==> config.mk <==
export PLATFORM = asap7
export DESIGN_NAME = icache_ctrl
export DESIGN_NICKNAME = d
export VERILOG_FILES = /design/src/rtl/icache_ctrl.sv
export SDC_FILE = /design/constraint.sdc
export NUM_CORES = 2
export LEC_CHECK = 0
export ABC_AREA = 1
export BUFFER_PORTS_ARGS = -buffer_cell BUFx2_ASAP7_75t_R
export CORE_UTILIZATION = 35
export CORNER = TC
export CTS_CLUSTER_DIAMETER = 25
export CTS_CLUSTER_SIZE = 20
export DETAILED_ROUTE_END_ITERATION = 8
export GPL_ROUTABILITY_DRIVEN = 1
export SLEW_MARGIN = 30
export SYNTH_ARGS = -nofsm -noshare
export SYNTH_HDL_FRONTEND = slang
export SYNTH_SLANG_ARGS = --single-unit
==> constraint.sdc <==
# times in ps, capacitances in fF
create_clock -name clk_i -period 440 [get_ports clk_i]
set_input_delay 66 -clock clk_i [delete_from_list [all_inputs] [get_ports clk_i]]
set_output_delay 66 -clock clk_i [all_outputs]
set_load 1 [all_outputs]
==> src/rtl/icache_ctrl.sv <==
// Direct-mapped instruction-cache controller: tags/valids in flops, line data in an external SRAM.
// Misses refill a 32 B line as 8 word beats, write it in one SRAM cycle, re-read and respond.
module icache_ctrl #(
  parameter int INDEX_W = 6,
  parameter int ADDR_W  = 32,
  parameter int BEATS   = 8
) (
  input  logic                  clk_i,
  input  logic                  rst_ni,
  input  logic                  req_valid_i,
  output logic                  req_ready_o,
  input  logic [ADDR_W-1:0]     req_addr_i,
  output logic                  rsp_valid_o,
  output logic [31:0]           rsp_data_o,
  input  logic                  flush_i,
  output logic                  mem_req_valid_o,
  input  logic                  mem_req_ready_i,
  output logic [ADDR_W-1:0]     mem_req_addr_o,
  input  logic                  mem_rsp_valid_i,
  input  logic [31:0]           mem_rsp_data_i,
  output logic                  sram_csb_o,
  output logic                  sram_web_o,
  output logic [3:0]            sram_wmask_o,
  output logic [12:0]           sram_addr_o,
  output logic [32*BEATS-1:0]   sram_wdata_o,
  input  logic [31:0]           sram_rdata_i
);

  localparam int LINES  = 1 << INDEX_W;
  localparam int TAG_W  = ADDR_W - INDEX_W - 5;
  localparam int LINE_W = 32 * BEATS;
  localparam int CNT_W  = $clog2(BEATS);

  localparam logic [2:0] S_IDLE     = 3'd0;
  localparam logic [2:0] S_LOOKUP   = 3'd1;
  localparam logic [2:0] S_MISS_REQ = 3'd2;
  localparam logic [2:0] S_REFILL   = 3'd3;
  localparam logic [2:0] S_WRITE    = 3'd4;
  localparam logic [2:0] S_REREAD   = 3'd5;

  logic [2:0]         state;
  logic [2:0]         state_nxt;
  logic [LINES-1:0]   valid;
  logic [TAG_W-1:0]   tags [LINES];
  logic [ADDR_W-1:0]  addr_q;
  logic [LINE_W-1:0]  line;
  logic [CNT_W-1:0]   cnt;
  logic               flush_pend;

  logic [INDEX_W-1:0] idx_q;
  logic [TAG_W-1:0]   tag_q;
  logic [2:0]         word_q;
  logic               hit;
  logic               flush_now;
  logic               accept;
  logic               beat;

  function automatic logic [12:0] sram_word_addr(input logic [INDEX_W-1:0] idx,
                                                 input logic [2:0] w);
    logic [12:0] a;
    a = '0;
    a[INDEX_W+2:0] = {idx, w};
    return a;
  endfunction

  assign idx_q     = addr_q[INDEX_W+4:5];
  assign tag_q     = addr_q[ADDR_W-1:INDEX_W+5];
  assign word_q    = addr_q[4:2];
  assign hit       = (state == S_LOOKUP) && valid[idx_q] && (tags[idx_q] == tag_q);
  // A flush deferred from a busy state is applied like a live one on the first IDLE cycle.
  assign flush_now = (state == S_IDLE) && (flush_i || flush_pend);
  assign accept    = req_valid_i && req_ready_o;
  assign beat      = (state == S_REFILL) && mem_rsp_valid_i;

  assign mem_req_addr_o = {addr_q[ADDR_W-1:5], 5'b0};
  assign sram_wdata_o   = line;

  always_comb begin
    state_nxt       = state;
    req_ready_o     = 1'b0;
    rsp_valid_o     = 1'b0;
    rsp_data_o      = '0;
    mem_req_valid_o = 1'b0;
    sram_csb_o      = 1'b1;
    sram_web_o      = 1'b1;
    sram_wmask_o    = 4'h0;
    sram_addr_o     = '0;
    case (state)
      S_IDLE: begin
        req_ready_o = !(flush_i || flush_pend);
        if (req_valid_i && req_ready_o) begin
          sram_csb_o  = 1'b0;
          sram_addr_o = sram_word_addr(req_addr_i[INDEX_W+4:5], req_addr_i[4:2]);
          state_nxt   = S_LOOKUP;
        end
      end
      S_LOOKUP: begin
        if (hit) begin
          rsp_valid_o = 1'b1;
          rsp_data_o  = sram_rdata_i;
          state_nxt   = S_IDLE;
        end else begin
          state_nxt   = S_MISS_REQ;
        end
      end
      S_MISS_REQ: begin
        mem_req_valid_o = 1'b1;
        if (mem_req_ready_i) state_nxt = S_REFILL;
      end
      S_REFILL: begin
        if (beat && cnt == CNT_W'(BEATS - 1)) state_nxt = S_WRITE;
      end
      S_WRITE: begin
        sram_csb_o   = 1'b0;
        sram_web_o   = 1'b0;
        sram_wmask_o = 4'hF;
        sram_addr_o  = sram_word_addr(idx_q, 3'b000);
        state_nxt    = S_REREAD;
      end
      S_REREAD: begin
        sram_csb_o  = 1'b0;
        sram_addr_o = sram_word_addr(idx_q, word_q);
        state_nxt   = S_LOOKUP;
      end
      default: state_nxt = S_IDLE;
    endcase
  end

  always_ff @(posedge clk_i or negedge rst_ni) begin
    if (!rst_ni) begin
      state      <= S_IDLE;
      valid      <= '0;
      cnt        <= '0;
      flush_pend <= 1'b0;
    end else begin
      state <= state_nxt;
      if (state == S_IDLE)
        flush_pend <= 1'b0;
      else if (flush_i)
        flush_pend <= 1'b1;
      if (flush_now)
        valid <= '0;
      else if (state == S_WRITE)
        valid[idx_q] <= 1'b1;
      if (state == S_MISS_REQ && mem_req_ready_i)
        cnt <= '0;
      else if (beat)
        cnt <= cnt + CNT_W'(1);
    end
  end

  // Datapath registers carry no reset; they are only consumed once the FSM qualifies them.
  always_ff @(posedge clk_i) begin
    if (accept)
      addr_q <= req_addr_i;
    if (beat)
      line[32*cnt +: 32] <= mem_rsp_data_i;
    if (state == S_WRITE)
      tags[idx_q] <= tag_q;
  end

endmodule

======== After elaboration in Yosys (flattened, before gate mapping) ========
Memories as Yosys holds them, arrays and structs flattened. A register that Yosys moved wholly into a read port is not among the register bits.
Index checks and enable logic that the tools add are counted.
operators by class
  $add $sub $neg .......................... 2
  order comparisons ....................... 2
  mux-type cells .......................... 31
  bitwise operators ....................... 1
  equal/unequal tests ..................... 10
  shift operators ......................... 2
  reduce and logical (&&, ||, !) cells .... 17
operators by type and width
  cell                       number
  $bwmux 256                 1
  $shift 32x34->256 const A  1
  $shiftx 32x34->256         1
  $mux 64                    2
  $mux 32                    2
  $or 64x64->64              1
  $neg 8->34                 1
  $pmux 9 s3                 1
  $eq 21x21->1               1
  $pmux 3 s6                 1
  $mux 3                     5
  $mux 1                     12
  $eq 3x3->1 const B         3
  $logic_and 1x1->1          9
  $mux 9                     1
  $lt 6x7->1 const B         1
  $bmux 1 s6                 1
  $demux 1 s6                1
  $eq 3x2->1 const B         2
  $ge 6x1->1 const B         1
  $mux 6                     1
  $reduce_bool 2->1          3
  $mux 4                     1
  $ne 2x1->1 const B         2
  other kinds (10)           10
word-level totals
  memories kept ........................... 1
  bits in registers ....................... 359
  bits in writable memories ............... 1344
memory list
  memory  words  bits a word  read ports  clocked after memory_dff  wr ports  line  text
  tags    64     21           1           1                         1         44    logic [TAG_W-1:0] tags [LINES];

======== Longest topological paths before layout ========
  word-level depth ........................ 7
  depth in mapped cells ................... 19
  gate-level depth less buffers ........... 17

======== Worst setup path before layout ========
No wires, ideal clock.
  kind .................................... flip-flop to output port
  from .................................... register (tool-made name)
  to ...................................... output port rsp_data_o[10]
  arrival time ............................ 414.5 ps
  cell stages (with the launch flop) ...... 19
  setup slack ............................. -40.5 ps
  cell sequence ........................... DFFHQNx1 BUFx12f BUFx12f BUFx3 NOR2x1 INVx1 AOI21x1 OAI21x1 AOI21x1 OAI21x1 AOI21x1 NOR2x1 XOR2x2 NOR2x1 NAND2x1 NOR2x1 NAND2x2 BUFx12f NOR3x2
RTL lines
  what       line  text
  to (decl)  14    output logic [31:0] rsp_data_o,

==> impl_metrics.toml <==
[route]
drt-total-wl_um = 34400
drc = 0
ant_nets = 0
viasPerCell = 7.47
wl_per_cell_um = 2.77
drtIter0Drc = 1502
first_pass_iters = 7
via_count = 92800

[layout]
layout-drive-gt1-share = 0.275
nNetsFinal = 11800
syn2layout_area_growth_pct = 20.1
nFillCells = 16400
fin_util = 0.422
diodes = 0

[synthesis]
ys_top_cells_by_area = "DFFHQNx1, NOR2x1, AO21x1"
yosys_warnings = 1
yosys.area.top_type_share = 0.384
ys_ff_latch = 1707
synthFlopType = "DFFHQNx1"
synth.largest_area_cell = "DFFHQNx1"
async_flop_share = 0.0416
synthesis.area_um2 = 1240
synth_most_common_cell = "NOR2x1"
synth_seq_area_share = 0.406
ys_types = 34
synth.avg_cell_area_um2 = 0.126
synth_commonest_cells = "NOR2x1, AO21x1, DFFHQNx1"
syn_inst = 9887

[place]
io_buffers = 432
post-place-ws_ps = -170
hpwl_um = 24000
routabilityCongestion = 0.586

[worst_setup_path]
path_common_cell = "OAI21x1"
crit_chain = "BUFx6f -> INVx11 -> BUFx24 -> BUFx4 -> OAI21x1 -> OAI21x1 -> NOR2x1 -> OAI21x1 -> AOI21x1 -> OAI21x1 -> BUFx3 -> NAND3x1 -> NAND3x1 -> OR3x2 -> BUFx6f -> BUFx24 -> NOR3x1 -> BUFx3"
cp_slowest_cell = "DFFHQNx3"
start_kind = "flop"
path_class = "flop to primary output"
crit_family = "buffers and inverters"
path_buf_inv = 8
r2r_slack_ps = -86
end_kind = "primary output"
path_max_fanout = 8
critPathMaxStageDelay_ps = 73
arrival_ps = 646
required_ps = 374

[run_status]
failed_checks = "negative setup slack"
outcome = "finished with violations"

[sta]
setup_tns_ps = -8874
tightest_slew_ps = 191
min_period_ps = 712
whs_ps = 25.1
hold_violations = 0
fin_skew_ps = 17.3
relSlewSlack = 0.403
rsz0062_at_grt = "true"
fin_crit_sh = 1.62
drv_slew = 0
clock.fmax_ghz = 1.40
fin_ws_ps = -272
setup_viol = 34

[grt]
grt-ovfl-total = 0
grt_pass1_vias = 83300
grt_pass1_wl_um = 49900
grt_max_degree = 68
grt_use_total = 0.106

[pwr]
power_per_cell_area_nw_per_um2 = 15200
vdd_ir_drop_max_uv = 7630
totalPowerFinal_mw = 22.7
power.leakage_nw = 1530

[die]
fp.dieH_um = 61.6
die_x_um = 61.6
dieArea_um2 = 3790
core_um2 = 3530
initial_core_util = 0.351
rows = 220
pin_count = 444

[job]
cap_violations = 0

[clock_tree]
numCtsBuffers = 95
clk_latency_ps = 115
root_buffer = "BUFx16f"
path_clk_slew_ps = 18
clock-sinks = 1707
cts_buffer_depth = 3
h-tree-depth = 3
cts_tree = "done"

[worst_hold_path]
hp-class = "input port to flop"
cells in the final DEF (no fill, tap or decap), types with 31 or more instances in the layout:
cell type,n
AND2x2,42
AND3x1,215
AO21x1,1692
AOI211x1,104
AOI21x1,496
BUFx12f,59
BUFx2,621
BUFx24,101
BUFx3,1493
BUFx6f,314
DFFASRHQNx1,71
DFFHQNx1,1629
INVx1,848
NAND2x1,328
NAND3x1,41
NOR2x1,2137
NOR3x2,31
OA21x2,221
OAI21x1,850
OR2x2,213
TIEHIx1,71
cells by family after synthesis:
family	share of synthesized area
XOR/XNOR	0.000388
flip-flops	0.406
AND/OR/NAND/NOR	0.224
other	0.0000705
buffers and inverters	0.0912
AO/OA/AOI/OAI	0.279
worst min-delay path, stage by stage:
cell and delay (ps):
BUFx2 15, BUFx2 17, BUFx2 18, AND3x1 17, AO21x1 21
state kept, by name, summed over array words and instances, names as in the netlist, named ones only:
name,flops
tags,1344
valid,64
sram_wdata_o,256
cnt,3
flush_pend,1
state,3
addr_q,30
layer usage:
layer / vias up / routed length, µm / track usage
M1: 35300 / - / -
M2: 52000 / 13200 / 0.248
M3: 4853 / 17400 / 0.227
M4: 573 / 3010 / 0.0175
M5: 6 / 876 / 0.0179
M6: 0 / 6 / 0
M7: - / 0 / 0
final cells by class:
type / instances / area (µm²) / area share
Multi-Input combinational cell: 6424 / 625 / 0.419
Sequential cell: 1707 / 504 / 0.338
Timing Repair Buffer: 2540 / 252 / 0.169
Clock buffer: 119 / 43.2 / 0.0290
Inverter: 877 / 39.4 / 0.0264
Tap cell: 662 / 19.3 / 0.0129
Clock inverter: 8 / 4.11 / 0.00276
Tie cell: 80 / 3.50 / 0.00235
Timing Repair inverter: 2 / 0.219 / 0.000147
stage by stage:
stage	instance area, µm²	instances
finish	1490	12400
global route	1490	12400
CTS	1480	12400
detailed placement	1400	12000
global placement	1400	12000
floorplan	1250	9965
report_power, final:
| group | switching (mW) | internal, mW | leakage, nW |
|---|---|---|---|
| clock network | 1.69 | 2.24 | 73.1 |
| registers | 0.607 | 6.21 | 361 |
| logic | 6.74 | 5.21 | 1090 |
worst paths after layout:
path                                              from  cells past startpoint                           to
max reg2reg                                       flop                     19         state[1]$_DFFE_PN0P_
min                                     req_addr_i[31]                      5         addr_q[31]$_DFFE_PP_
max                                               flop                     18                rsp_data_o[0]
min reg2reg                sram_wdata_o[137]$_DFFE_PP_                      2  sram_wdata_o[137]$_DFFE_PP_
max in group asynchronous                       rst_ni                      5        valid[38]$_DFFE_PN0P_
min in group asynchronous                       rst_ni                      5        valid[31]$_DFFE_PN0P_
what timing repair did:
| item | in CTS | in global routing |
|---|---|---|
| pin swaps | 32 | 67 |
| gates resized for setup | 148 | 74 |
| cloned | 33 | 16 |
| setup buffers | 38 | 35 |
| setup endpoints to repair | 45 | 152 |
| hold buffers | 198 | 0 |
| endpoints found under the hold margin | 323 | 0 |
Power figures use the tool's default switching activity.
